## config.mk

```make
export PLATFORM = asap7
export DESIGN_NAME = data_mem_arbiter
export DESIGN_NICKNAME = d
export VERILOG_FILES = /design/src/rtl/data_mem_arbiter.sv
export SDC_FILE = /design/constraint.sdc
export NUM_CORES = 1
export LEC_CHECK = 0
export ABC_CLOCK_PERIOD_IN_PS = 580
export BUFFER_PORTS_ARGS = -buffer_cell BUFx4_ASAP7_75t_R
export CAP_MARGIN = 0
export CORE_MARGIN = 2
export CORE_UTILIZATION = 55
export CORNER = BC
export CTS_CLUSTER_DIAMETER = 30
export CTS_CLUSTER_SIZE = 25
export DETAILED_ROUTE_END_ITERATION = 10
export GPL_ROUTABILITY_DRIVEN = 0
export PLACE_DENSITY = 0.86
export SLEW_MARGIN = 20
export SYNTH_ARGS = -nofsm -noshare
export SYNTH_HDL_FRONTEND = slang
export SYNTH_SLANG_ARGS = --single-unit
```

## constraint.sdc

```tcl
# times in ps, capacitances in fF
create_clock -name CLK -period 580 [get_ports CLK]
set_input_delay 58 -clock CLK [delete_from_list [all_inputs] [get_ports CLK]]
set_output_delay 58 -clock CLK [all_outputs]
set_load 1 [all_outputs]
```

## src/rtl/data_mem_arbiter.sv

```systemverilog
// data_mem_arbiter: two-master request/grant arbiter and sequencer in front of
// DataMemoryManager. Serialises single commands onto the memory port, waits out
// the read latency and returns read data with a one-cycle valid pulse.
// Build option: define DMA_ARB_ROUND_ROBIN_EN for round-robin tie-breaking;
// without it, port 0 has fixed priority on a tie.
module data_mem_arbiter #(
  parameter int unsigned RD_LAT = 1
) (
  input  logic        CLK,
  input  logic        RST,
  input  logic        m0_req_i,
  input  logic        m0_we_i,
  input  logic [31:0] m0_addr_i,
  input  logic [31:0] m0_wdata_i,
  input  logic [31:0] m0_bmode_i,
  output logic        m0_gnt_o,
  output logic        m0_rvalid_o,
  output logic [31:0] m0_rdata_o,
  input  logic        m1_req_i,
  input  logic        m1_we_i,
  input  logic [31:0] m1_addr_i,
  input  logic [31:0] m1_wdata_i,
  input  logic [31:0] m1_bmode_i,
  output logic        m1_gnt_o,
  output logic        m1_rvalid_o,
  output logic [31:0] m1_rdata_o,
  output logic [31:0] mem_addr_o,
  output logic [31:0] mem_data_o,
  output logic        mem_wren_o,
  output logic [31:0] mem_bmode_o,
  input  logic [31:0] mem_data_i,
  output logic        busy_o
);

  typedef enum logic [1:0] {
    IDLE  = 2'd0,
    ISSUE = 2'd1,
    WAIT  = 2'd2,
    RESP  = 2'd3
  } state_e;

  localparam logic [2:0] LAT_C = 3'(RD_LAT);

  state_e      state_q, state_d;
  logic        win_q, win_d;
  logic        we_q, we_d;
  logic [31:0] addr_q, addr_d;
  logic [31:0] wdata_q, wdata_d;
  logic [31:0] bmode_q, bmode_d;
  logic [2:0]  cnt_q, cnt_d;
  logic [31:0] rdata0_q, rdata0_d;
  logic [31:0] rdata1_q, rdata1_d;
  logic        gnt0_q, gnt0_d;
  logic        gnt1_q, gnt1_d;
  logic        rv0_q, rv0_d;
  logic        rv1_q, rv1_d;
  logic        wren_q, wren_d;
  logic        busy_q, busy_d;
  logic        pick_s;

`ifdef DMA_ARB_ROUND_ROBIN_EN
  logic        last_q, last_d;

  // Last-grant tracker: remembers which port was issued most recently
  always_comb begin
    last_d = last_q;
    if (state_q == ISSUE) begin
      last_d = win_q;
    end else begin
      last_d = last_q;
    end
  end

  // Last-grant register; port 1 after reset so port 0 wins the first tie
  always_ff @(posedge CLK or posedge RST) begin
    if (RST) begin
      last_q <= 1'b1;
    end else begin
      last_q <= last_d;
    end
  end

  // Winner selection: on a tie the port not granted last wins
  always_comb begin
    pick_s = 1'b0;
    if (m0_req_i && m1_req_i) begin
      pick_s = ~last_q;
    end else begin
      pick_s = ~m0_req_i;
    end
  end
`else
  // Winner selection: port 0 always wins when it requests
  always_comb begin
    pick_s = 1'b0;
    if (m0_req_i) begin
      pick_s = 1'b0;
    end else begin
      pick_s = 1'b1;
    end
  end
`endif

  // Sequencer next-state, command capture and registered output decode
  always_comb begin
    state_d  = state_q;
    win_d    = win_q;
    we_d     = we_q;
    addr_d   = addr_q;
    wdata_d  = wdata_q;
    bmode_d  = bmode_q;
    cnt_d    = cnt_q;
    rdata0_d = rdata0_q;
    rdata1_d = rdata1_q;
    case (state_q)
      IDLE: begin
        if (m0_req_i || m1_req_i) begin
          win_d   = pick_s;
          we_d    = pick_s ? m1_we_i    : m0_we_i;
          addr_d  = pick_s ? m1_addr_i  : m0_addr_i;
          wdata_d = pick_s ? m1_wdata_i : m0_wdata_i;
          bmode_d = pick_s ? m1_bmode_i : m0_bmode_i;
          state_d = ISSUE;
        end else begin
          state_d = IDLE;
        end
      end
      ISSUE: begin
        cnt_d = 3'd1;
        if (we_q) begin
          state_d = IDLE;
        end else begin
          state_d = WAIT;
        end
      end
      WAIT: begin
        if (cnt_q == LAT_C) begin
          if (win_q) begin
            rdata1_d = mem_data_i;
          end else begin
            rdata0_d = mem_data_i;
          end
          state_d = RESP;
        end else begin
          cnt_d = cnt_q + 3'd1;
        end
      end
      RESP: begin
        state_d = IDLE;
      end
      default: begin
        state_d = IDLE;
      end
    endcase
    gnt0_d = (state_d == ISSUE) && !win_d;
    gnt1_d = (state_d == ISSUE) && win_d;
    rv0_d  = (state_d == RESP) && !win_d;
    rv1_d  = (state_d == RESP) && win_d;
    wren_d = (state_d == ISSUE) && we_d;
    busy_d = (state_d != IDLE);
  end

  // State, command and output registers; reset forces the idle outputs at once
  always_ff @(posedge CLK or posedge RST) begin
    if (RST) begin
      state_q  <= IDLE;
      win_q    <= 1'b0;
      we_q     <= 1'b0;
      addr_q   <= 32'h0000_0000;
      wdata_q  <= 32'h0000_0000;
      bmode_q  <= 32'h0000_0000;
      cnt_q    <= 3'd0;
      rdata0_q <= 32'h0000_0000;
      rdata1_q <= 32'h0000_0000;
      gnt0_q   <= 1'b0;
      gnt1_q   <= 1'b0;
      rv0_q    <= 1'b0;
      rv1_q    <= 1'b0;
      wren_q   <= 1'b0;
      busy_q   <= 1'b0;
    end else begin
      state_q  <= state_d;
      win_q    <= win_d;
      we_q     <= we_d;
      addr_q   <= addr_d;
      wdata_q  <= wdata_d;
      bmode_q  <= bmode_d;
      cnt_q    <= cnt_d;
      rdata0_q <= rdata0_d;
      rdata1_q <= rdata1_d;
      gnt0_q   <= gnt0_d;
      gnt1_q   <= gnt1_d;
      rv0_q    <= rv0_d;
      rv1_q    <= rv1_d;
      wren_q   <= wren_d;
      busy_q   <= busy_d;
    end
  end

  assign m0_gnt_o    = gnt0_q;
  assign m1_gnt_o    = gnt1_q;
  assign m0_rvalid_o = rv0_q;
  assign m1_rvalid_o = rv1_q;
  assign m0_rdata_o  = rdata0_q;
  assign m1_rdata_o  = rdata1_q;
  assign mem_addr_o  = addr_q;
  assign mem_data_o  = wdata_q;
  assign mem_bmode_o = bmode_q;
  assign mem_wren_o  = wren_q;
  assign busy_o      = busy_q;

endmodule

```

== Word-level counts from Yosys, hierarchy flattened ==
Index checks and enable logic that the tools add are counted.
Operators by class
  bitwise gates (word level): 1
  reductions and logical operators: 14
  add/sub/neg operators: 1
  muxes and demuxes: 15
  equal/unequal tests: 7
Operator list (number)
  two-way mux 32 bit: 3
  case mux 2 bit (4 select lines): 1
  two-way mux 1 bit: 7
  equality test 2 bit (second input constant): 3
  case mux 3 bit (2 select lines): 1
  AND reduction 3 bit: 2
  logical AND 1 bit: 5
  equality test 2 x 1 -> 1 bit (second input constant): 2
  two-way mux 2 bit: 2
  AND reduction 2 bit: 2
  nonzero test 2 bit: 2
  adder 3 x 1 -> 3 bit (second input constant): 1
  equality test 3 x 1 -> 1 bit (second input constant): 1
  two-way mux 3 bit: 1
  logical NOT 2 bit: 1
  inequality test 2 bit (second input constant): 1
  logical NOT 1 bit: 1
  logical OR 1 bit: 1
  NOT 1 bit: 1
Word-level totals
  output and inout bits: 166
  word-level logic and storage cells: 53
  bits in registers: 173
  input port bits: 230

== Depth between registers and ports, before layout ==
Gate-level depths: netlist of run 1.
  word-level depth: 5
  gate-level depth with buffers: 7
  depth with buffers taken out: 4

== Worst setup path before layout of run 1 ==
No wires, ideal clock.
  kind: in2reg
  start: input port m0_req_i
  end: register addr_q[0], in the netlist mem_addr_o[0]
  setup slack: 403.8 ps
  data required time: 564.8 ps
  arrival: 161.0 ps
  path buffers: 2
  stages on the path: 6
  setup time: 15.2 ps
  cells stage by stage: INVx1 > BUFx3 > BUFx2 > NAND2x1 > OA211x2 > AOI21x1
On the way
  cells in the longest elaborated chain, start to end: 2
  elaborated cells on any way between the ends: 3
  classes of those cells: mux (1); reduce/logical (2)
Ends and longest elaborated chain
  from (decl): RTL line 11  | input logic m0_req_i,
  logical OR 1 bit: RTL line 117  | if (m0_req_i || m1_req_i) begin
  AND reduction 2 bit (no line)
  to (signal assigned): RTL line 185  | addr_q <= addr_d;
  to (decl): RTL line 47  | logic [31:0] addr_q, addr_d;
Parallel ways exist; a longest one is shown, timed or not.
A chain may end at the register's enable or synchronous reset.

== Worst setup path in the final report of run 1 ==
  start: register state_q[1]
  end: register bmode_q[7], in the netlist mem_bmode_o[7]
On the way
  cells in the longest elaborated chain, start to end: 2
Ends and longest elaborated chain
  from (decl): RTL line 44  | state_e state_q, state_d;
  from (signal assigned): RTL line 182  | state_q <= state_d;
  logical NOT 2 bit: RTL line 115  | case (state_q)
  AND reduction 2 bit (no line)
  to (signal assigned): RTL line 187  | bmode_q <= bmode_d;
  to (decl): RTL line 49  | logic [31:0] bmode_q, bmode_d;
No other way between the ends.

==> results of run 1 <==
sequential cells by signal (all words and copies together) (netlist names):
register     flops
m0_rdata_o      32
m1_rdata_o      32
mem_addr_o      32
mem_bmode_o     32
mem_data_o      32
cnt_q            3
state_q          2
busy_o           1
m0_gnt_o         1
m0_rvalid_o      1
m1_gnt_o         1
m1_rvalid_o      1
mem_wren_o       1
we_q             1
win_q            1
Yosys cell counts, types with 3 or more instances:
library cell,instances,share of area [%]
AND3x1,5,0.34
AO21x1,6,0.41
AOI21x1,96,8.7
BUFx2,35,2.0
BUFx3,13,0.89
BUFx4f,3,0.27
BUFx6f,5,0.57
DFFASRHQNx1,173,51
INVx1,270,9.2
INVx2,3,0.14
NAND2x1,101,6.9
OA211x2,96,8.7
OA21x2,67,5.3
OR2x2,65,4.4
cell families (layout without fill, tap and decap cells):
logic type | count (synthesis) | count (layout) | share of synthesized area (%)
buffers and inverters | 329 | 710 | 13.04
AO/OA/AOI/OAI | 269 | 269 | 23.55
AND/OR/NAND/NOR | 179 | 179 | 12.32
flip-flops | 173 | 173 | 51.06
other | 1 | 173 | 0.03405
worst register-to-register path, stage by stage (launching register included):
cell         delay (ps)
DFFASRHQNx1          65
AND2x4               24
OAI21x1              60
BUFx3                84
AOI21x1              49
placed cells by master, fill, tap and decap left out, types with 4 or more instances in the layout:
master        Yosys  final
TIEHIx1           1    173
INVx1           270    268
BUFx4             0    396
OA211x2          96     96
OA21x2           67     67
AND3x1            5      5
NAND2x1         101    101
AOI21x1          96     96
AO21x1            6      6
OR2x2            65     65
BUFx10            0     16
CKINVDCx5p33      0      4
DFFASRHQNx1     173    173
BUFx16f           0      4
INVx5             0      4
layer usage:
metal / track usage [%] / wire length, microns / up-vias
M1: - / - / 3823
M2: 22.24 / 1052 / 5426
M7: 0 / 0 / -
M5: 6.531 / 353 / 0
M4: 10.35 / 759 / 229
M6: 0 / 0 / 0
M3: 20.41 / 1534 / 912
worst max-delay path by stage:
stage	from	endpoint	slack, ps	cells past startpoint
floorplan	RST	busy_o$_DFF_PP0_	196	1
global placement	state_q[1]$_DFF_PP0_	mem_bmode_o[12]$_DFFE_PP0P_	299	4
detailed placement	state_q[1]$_DFF_PP0_	mem_bmode_o[14]$_DFFE_PP0P_	296	4
CTS	state_q[1]$_DFF_PP0_	mem_bmode_o[7]$_DFFE_PP0P_	296	4
global route	state_q[1]$_DFF_PP0_	mem_bmode_o[22]$_DFFE_PP0P_	280	4
finish	state_q[1]$_DFF_PP0_	mem_bmode_o[7]$_DFFE_PP0P_	284	4
what timing repair did:
item                                    in CTS  in global routing
hold buffers                                 0                  1
endpoints found under the setup margin       0                  0
resized for setup                            0                  0
hold endpoints to repair                     0                 10
final cells by class:
cell class / instances / area, sq um / area share (%)
multi-input combinational: 448 / 46.07 / 25.12
clock buffer: 19 / 3.674 / 2.003
sequential: 173 / 65.58 / 35.76
inverter: 273 / 12.04 / 6.567
clock inverter: 13 / 2.916 / 1.590
tie: 173 / 7.567 / 4.126
timing repair buffer: 405 / 42.28 / 23.05
tap: 112 / 3.266 / 1.781
per-stage QoR:
| step | util (%) | cells | instance area, sq um |
|---|---|---|---|
| after global routing | 79.65 | 1616 | 183.4 |
| after detailed placement | 76.20 | 1579 | 175.5 |
| after global placement | 76.20 | 1579 | 175.5 |
| final | 79.65 | 1616 | 183.4 |
| after CTS | 79.07 | 1611 | 182.0 |
| after floorplan | - | 1123 | 136.0 |
where the power goes:
part           leakage (nW)  total [W]  internal (W)  switching (W)
registers              21.0   0.000944      0.000800       0.000144
clock network          4.66   0.000396      0.000196       0.000200
logic                  73.1    0.00121      0.000707       0.000508
total                  98.7    0.00255       0.00170       0.000851
==> results.cfg, run 1 <==
[logic_synthesis]
yosys.cell_types.count = 24
netlist_area_sq_um = 128.5
synth_ff_type = DFFASRHQNx1
ys_warn_count = 1
avgSynthCellArea_sq_um = 0.1351
ys_ff_latch = 173
synthCells = 951
yosysSeqAreaShare_pct = 51.06
async_flop_share_pct = 100.0

[power]
p_total_w = 0.002555
power.leakage_nw = 98.73
p_per_area_nw_per_um2 = 13930
ir_worst_vdd_mv = 4.770

[sta]
finalCritPeriodShare_pct = 50.95
min_period_ps = 295.5
setup_viol = 0
setup_total_negative_slack_ps = 0
hold_slack_ps = 10.61
finalWorstSetupSlack_ps = 284.5
rsz0062_at_grt = false
finalClockSkew_ps = 4.352
relSlewSlack_pct = 37.83
worstMarginPinSlew_ps = 199.0
hold_viol = 0
max_freq_mhz = 3384
drv_slew = 0

[routing]
postRouteAntennaNets = 0
wl_microns = 3699
drc = 0
firstDrtPassIters = 3
viasPerCell = 6.429
wl_per_cell_microns = 2.289
vias = 10390
drt_iter0_drc = 279

[worst_setup_path]
worstSetupEndpointType = register
rr_worst_depth = 4
r2r_end = mem_bmode_o[7]$_DFFE_PP0P_
r2r_start = state_q[1]$_DFF_PP0_
cp_top_family = compound AO/OA/AOI/OAI gates
path_class = reg2reg
cpPeakStageDelay_ps = 73
cp_num_buf_inv = 1
crit_chain = AND2x4 -> OAI21x1 -> BUFx3 -> AOI21x1
crit_path_max_fanout = 52
reg2reg_slack_ps = 284
critPathLaunchType = register
cp_slowest_cell = BUFx3
cp.required_ps = 628
worstPathArrival_ps = 343

[cts]
insertion_delay_ps = 62
cts.clk_slew.worst_paths_ps = 16
cts_sinks = 173
cts_setup_buffers = 0
htreeDepth = 4
numCtsBuffers = 17
cts_tree = built
clockRootBuffer = BUFx4
cts.path.max_buffers = 2

[floorplan]
start_util_pct = 55.79
die-area_sq_um = 371.8
core_area_sq_um = 230.2
ios = 396
die_x_microns = 19.28
num_rows = 56
die_y_microns = 19.28

[grt]
grt_pass1_vias = 9664
grt_max_degree = 99
grt_pass1_wl_microns = 5454
gr-total-overflow = 0
global_route.usage.total_pct = 11.83

[status]
outcome = complete, no violations

[placed_design]
preCtsSetupSlack_ps = 296.1
dpl.hpwl_microns = 2943
portBuffers = 395

[min_path]
hp-class = in2async

[cells_and_area]
fin_nets = 1721
drive_above_1_share_pct = 44.88
areaGrowthSynthToFinish_pct = 42.78
nFillCells = 1162
diodes = 0

[flow_run]
maxCapViolCount = 0
No activity file was read; power rests on OpenSTA's default activity.
==> run 2: changes to the inputs <==
--- a/config.mk
+++ b/config.mk
@@ -5,17 +5,18 @@
 export SDC_FILE = /design/constraint.sdc
 export NUM_CORES = 1
 export LEC_CHECK = 0
-export ABC_CLOCK_PERIOD_IN_PS = 580
+export ABC_AREA = 1
+export ABC_CLOCK_PERIOD_IN_PS = 275
 export BUFFER_PORTS_ARGS = -buffer_cell BUFx4_ASAP7_75t_R
 export CAP_MARGIN = 0
 export CORE_MARGIN = 2
-export CORE_UTILIZATION = 55
+export CORE_UTILIZATION = 52
 export CORNER = BC
 export CTS_CLUSTER_DIAMETER = 30
 export CTS_CLUSTER_SIZE = 25
 export DETAILED_ROUTE_END_ITERATION = 10
 export GPL_ROUTABILITY_DRIVEN = 0
-export PLACE_DENSITY = 0.86
+export PLACE_DENSITY = 0.81
 export SLEW_MARGIN = 20
 export SYNTH_ARGS = -nofsm -noshare
 export SYNTH_HDL_FRONTEND = slang
==> constraint.sdc (replaced) <==
# times in ps, capacitances in fF
create_clock -name CLK -period 275 [get_ports CLK]
set_input_delay 27.5 -clock CLK [delete_from_list [all_inputs] [get_ports CLK]]
set_output_delay 27.5 -clock CLK [all_outputs]
set_load 1 [all_outputs]
==> run 2 against run 1 <==
Register-to-register slack got worse by 230 ps. Clock skew up 0.055 ps. Critical path depth increased by 1. Sequential power increased by 110%. Non-clock buffer count grew 178. Total power up 140%. Utilization down 1.9 points. Final cell count rose by 16%. Synthesized cell count increased by 8.4%. Hold slack got worse by 9.5 ps.
==> results.cfg, run 2 <==
[grt]
grt_pass1_vias = 11130
grt_pass1_wl_microns = 6191
grt_max_degree = 98
global_route.usage.total_pct = 11.66
gr-total-overflow = 0

[worst_setup_path]
critPathLaunchType = register
r2r_start = cnt_q[0]$_DFFE_PP0P_
worstPathArrival_ps = 268
path_class = reg2reg
crit_path_max_fanout = 22
worstSetupEndpointType = register
cp.required_ps = 321
startpoint = cnt_q[0]$_DFFE_PP0P_

[cells_and_area]
diodes = 0
layout_common_cells = BUFx4 (396), DFFASRHQNx1 (173), TIEHIx1 (173)
drive_above_1_share_pct = 46.88
fin_nets = 1964
areaGrowthSynthToFinish_pct = 45.89
final_common_cell = BUFx4
nFillCells = 1232

[power]
switchingPower_w = 0.002287
p_comb_share_pct = 54.2
swShare_pct = 37.73
p_clk_share_pct = 13.1
power.leakage_nw = 111.9
p_int_w = 0.003774
ir_worst_vdd_mv = 16.59
p_per_area_nw_per_um2 = 29310
pwr-share-seq_pct = 32.6
p_total_w = 0.006061

[routing]
vias = 11650
drc = 0
firstDrtPassIters = 4
postRouteAntennaNets = 0
wl_per_cell_microns = 2.194
wl_microns = 4097
drt_iter0_drc = 383
viasPerCell = 6.238

[logic_synthesis]
ys_warn_count = 1
avgSynthCellArea_sq_um = 0.1375
yosysTopAreaCell = DFFASRHQNx1
yosysSeqAreaShare_pct = 46.28
synth_area_leaders = DFFASRHQNx1 (46%), NAND2x1 (10%), NAND3x1 (7.4%)
synth_commonest_cells = DFFASRHQNx1 (173), INVx1 (173), NAND2x1 (167)
async_flop_share_pct = 100.0
netlist_area_sq_um = 141.7
ys_ff_latch = 173
synth_top_area_share_pct = 46.28
synth_ff_type = DFFASRHQNx1
yosys.cell_types.count = 22
synthCells = 1031

[placed_design]
preCtsSetupSlack_ps = 64.29
dpl.hpwl_microns = 3146
portBuffers = 395

[sta]
worstMarginPinSlew_ps = 235.3
finalClockSkew_ps = 4.407
relSlewSlack_pct = 26.46
finalWorstSetupSlack_ps = 52.65
drv_slew = 0
hold_viol = 0
min_period_ps = 222.4
rsz0062_at_grt = false
setup_total_negative_slack_ps = 0
setup_viol = 0
finalCritPeriodShare_pct = 80.86
max_freq_mhz = 4497

[floorplan]
ios = 396
core_area_sq_um = 265.9
start_util_pct = 53.29
die-area_sq_um = 420.6
die_y_microns = 20.51
die_x_microns = 20.51
num_rows = 60

[cts]
cts.clk_slew.worst_paths_ps = 14
cts.path.max_buffers = 2
cts_resized = 0
cts_sinks = 173
numCtsBuffers = 17
cts_tree = built
clockRootBuffer = BUFx4
insertion_delay_ps = 63
htreeDepth = 4

[min_path]
hp-class = in2async

[status]
outcome = complete, no violations

[flow_run]
maxCapViolCount = 0
==> run 2: changes by cell type after synthesis, moves of 64 or more <==
cell     change
NAND2x1     +66
OA211x2     -96
OR2x2       -64
NAND3x1     +65
AND2x2      +96
AOI21x1     -95
OAI21x1     +66
AO21x1      +93
INVx1       -97
==> run 2: power by group through the flow <==
stage / Sequential [W] / Combinational [W] / Clock [W]
after CTS: 0.00198 / 0.00331 / 0.000802
final: 0.00198 / 0.00329 / 0.000796
after floorplan: 0.00196 / 0.00216 / 0
after global routing: 0.00200 / 0.00345 / 0.000828
after global placement: 0.00199 / 0.00322 / 0
after detailed placement: 0.00199 / 0.00325 / 0
==> run 2: through the flow <==
step / hold slack (ps) / cells / instance area, sq um / utilization [%]
floorplan: 27.37 / 1203 / 149.3 / -
global placement: 45.26 / 1666 / 189.1 / 71.12
detailed placement: 45.02 / 1666 / 189.1 / 71.12
finish: 1.096 / 1867 / 206.8 / 77.75
global route: 2.563 / 1867 / 206.8 / 77.75
CTS: 0.3394 / 1863 / 206.5 / 77.64
==> run 2: final timing paths <==
check                                         endpoint  slack (ps)  cells after the start
max in group asynchronous  mem_bmode_o[11]$_DFFE_PP0P_         178                      4
setup reg to reg             m1_rdata_o[7]$_DFFE_PP0P_          53                      5
hold reg to reg              m0_rdata_o[2]$_DFFE_PP0P_          45                      3
min in group CLK             mem_addr_o[1]$_DFFE_PP0P_           3                      4
setup / recovery             m1_rdata_o[7]$_DFFE_PP0P_          53                      5
hold / removal             mem_bmode_o[14]$_DFFE_PP0P_           1                      3
==> run 2: worst max-delay path, cell delays in order (launching register included) <==
cell         delay (ps)
DFFASRHQNx1          54
NOR3x1               27
NAND2x2              46
BUFx6f               33
OAI21x1              12
NAND2x1              14
==> run 2: logic make-up (layout without fill, tap and decap cells) <==
logic type	Yosys count	after routing	synth area share [%]
buf+inv	247	791	10.19
compound gates	266	266	18.88
flops	173	173	46.28
simple gates	344	344	24.63
other cells	1	173	0.03086
==> run 2: repair_timing <==
| action | in CTS | in global routing |
|---|---|---|
| setup endpoints to repair | 0 | 0 |
| setup buffers | 0 | 0 |
| hold buffers | 165 | 4 |
| endpoints found under the hold margin | 203 | 6 |
==> run 2: metal layers <==
layer | track usage, % | wire length [microns]
M2 | 23.69 | 1281
M3 | 20.42 | 1751
M4 | 9.136 | 745
M5 | 5.031 | 317
M6 | 0 | 0
M7 | 0 | 0
==> run 2: cell type report <==
class / instances / area [sq um] / share of cell area, %
sequential: 173 / 65.58 / 31.72
multi-input combinational: 610 / 61.78 / 29.88
timing repair buffer: 583 / 55.23 / 26.71
inverter: 176 / 7.815 / 3.780
tie: 173 / 7.567 / 3.660
clock buffer: 19 / 3.616 / 1.749
tap: 120 / 3.499 / 1.692
clock inverter: 13 / 1.677 / 0.8109
==> run 3: changes to the inputs <==
--- a/config.mk
+++ b/config.mk
@@ -5,18 +5,18 @@
 export SDC_FILE = /design/constraint.sdc
 export NUM_CORES = 1
 export LEC_CHECK = 0
-export ABC_AREA = 1
-export ABC_CLOCK_PERIOD_IN_PS = 275
+export ABC_AREA = 0
+export ABC_CLOCK_PERIOD_IN_PS = 200
 export BUFFER_PORTS_ARGS = -buffer_cell BUFx4_ASAP7_75t_R
 export CAP_MARGIN = 0
 export CORE_MARGIN = 2
-export CORE_UTILIZATION = 52
+export CORE_UTILIZATION = 46
 export CORNER = BC
 export CTS_CLUSTER_DIAMETER = 30
 export CTS_CLUSTER_SIZE = 25
 export DETAILED_ROUTE_END_ITERATION = 10
 export GPL_ROUTABILITY_DRIVEN = 0
-export PLACE_DENSITY = 0.81
+export PLACE_DENSITY = 0.77
 export SLEW_MARGIN = 20
 export SYNTH_ARGS = -nofsm -noshare
 export SYNTH_HDL_FRONTEND = slang
==> constraint.sdc (replaced) <==
# times in ps, capacitances in fF
create_clock -name CLK -period 200 [get_ports CLK]
set_input_delay 20 -clock CLK [delete_from_list [all_inputs] [get_ports CLK]]
set_output_delay 20 -clock CLK [all_outputs]
set_load 1 [all_outputs]
==> run 3 against run 2 <==
The flow now finishes with violations (negative setup slack). Worst setup slack worse by 56 ps. Clock power rose by 41%. Critical path depth up 1. Total power increased by 32%.
==> results.cfg, run 3 (synthesis gave the netlist of run 1 again) <==
[cts]
insertion_delay_ps = 63
cts_sinks = 173
cts_tree = built
numCtsBuffers = 17
clockRootBuffer = BUFx4
cts.clk_slew.worst_paths_ps = 12
cts.path.max_buffers = 2
htreeDepth = 4

[worst_setup_path]
rr_worst_depth = 6
worstPathArrival_ps = 250
critPathLaunchType = register
worstSetupEndpointType = register
crit_path_max_fanout = 24
r2r_start = state_q[0]$_DFF_PP0_
r2r_end = mem_bmode_o[9]$_DFFE_PP0P_
reg2reg_slack_ps = -3
cp.required_ps = 247
path_class = reg2reg

[floorplan]
die_y_microns = 20.71
core_area_sq_um = 273.9
ios = 396
num_rows = 61
die_x_microns = 20.71
start_util_pct = 46.89
die-area_sq_um = 428.9

[power]
p_per_area_nw_per_um2 = 36980
power.leakage_nw = 121.0
ir_worst_vdd_mv = 25.52

[flow_run]
maxCapViolCount = 0

[routing]
routed-wl-m3_microns = 2229
drt_iter0_drc = 336
postRouteAntennaNets = 0
wl_per_cell_microns = 2.274
viasPerCell = 6.313
route.m4.wl_microns = 863
wl_microns = 4771
wl_m2_microns = 1371
drc = 0
firstDrtPassIters = 4
vias = 13250

[sta]
max_freq_mhz = 4927
setup_viol = 6
finalClockSkew_ps = 3.638
finalWorstSetupSlack_ps = -2.950
min_period_ps = 203.0
worstMarginPinSlew_ps = 82.46
finalCritPeriodShare_pct = 101.5
hold_slack_ps = 2.116
relSlewSlack_pct = 74.23
rsz0062_at_grt = true
hold_viol = 0
drv_slew = 0

[cells_and_area]
diodes = 0
fin_nets = 2194
fin_util_pct = 79.12
drive_above_1_share_pct = 58.05
layout_common_cells = BUFx2 (446), BUFx4 (396), INVx1 (268)
final_common_cell = BUFx2
areaGrowthSynthToFinish_pct = 68.73

[placed_design]
dpl.hpwl_microns = 3095
portBuffers = 395

[min_path]
whs_endpoint = mem_addr_o[17]$_DFFE_PP0P_
hold_depth = 5
hp-class = in2reg
min_from = m1_addr_i[17]

[grt]
grt_max_degree = 55
grt_pass1_vias = 11570
grt_pass1_wl_microns = 6304
global_route.usage.total_pct = 11.58
gr-total-overflow = 0

[status]
outcome = finished, violations left
failed_checks = negative setup slack
==> run 3: where the power goes <==
part	switching [W]	total (W)	internal, W
registers	0.000423	0.00275	0.00232
clock network	0.000513	0.00112	0.000609
logic	0.00171	0.00415	0.00244
total	0.00265	0.00801	0.00537
==> run 3: worst max-delay path, cell delays in order, from the launching register on <==
cell         delay (ps)
DFFASRHQNx1          51
AND2x4               22
OA21x2               18
BUFx3                23
OA211x2              39
BUFx2                15
AOI21x1               9
==> run 3: metrics by stage <==
step | power [W] | instances | area (sq um) | setup slack, ps | TNS (ps)
3_5_place_dp | 0.006355 | 1619 | 178.9 | 18.12 | 0
6_report | 0.008015 | 2098 | 216.7 | -2.950 | -8.146
4_1_cts | 0.007825 | 1981 | 208.0 | 2.832 | 0
5_1_grt | 0.008246 | 2098 | 216.7 | -4.967 | -50.77
3_3_place_gp | 0.006319 | 1619 | 178.9 | 20.27 | 0
2_1_floorplan | 0.004766 | 1123 | 136.0 | 22.03 | 0
==> run 3: routing by layer <==
layer	part of all wire [%]	GRT usage [%]	vias up
M1	-	-	4768
M2	29	21.83	6856
M3	47	21.92	1370
M4	18	8.912	247
M5	6.4	4.970	2
M6	0	0	2
M7	0	0	-
==> run 3: worst max path at each step <==
stage	from	cells after the start	endpoint	slack [ps]
2_1_floorplan	RST	1	busy_o$_DFF_PP0_	22
3_3_place_gp	state_q[1]$_DFF_PP0_	5	m0_rdata_o[23]$_DFFE_PP0P_	20
3_5_place_dp	state_q[1]$_DFF_PP0_	5	m0_rdata_o[24]$_DFFE_PP0P_	18
4_1_cts	state_q[0]$_DFF_PP0_	7	mem_data_o[28]$_DFFE_PP0P_	3
5_1_grt	state_q[0]$_DFF_PP0_	6	mem_bmode_o[9]$_DFFE_PP0P_	-5
6_report	state_q[0]$_DFF_PP0_	6	mem_bmode_o[9]$_DFFE_PP0P_	-3
==> run 3: cell type report <==
type	instances	area [sq um]
timing repair buffer	878	76.94
sequential	173	65.58
fill	1049	57.20
multi-input combinational	448	46.07
inverter	273	12.04
tie	173	7.567
clock buffer	23	4.272
tap	122	3.558
clock inverter	8	0.6998
==> run 3: what timing repair did <==
item                       4_1_cts  5_1_grt
setup endpoints to repair        0       70
hold buffers                   331      114
setup buffers                    0        3
hold endpoints to repair       190       83
resized for setup                0        4
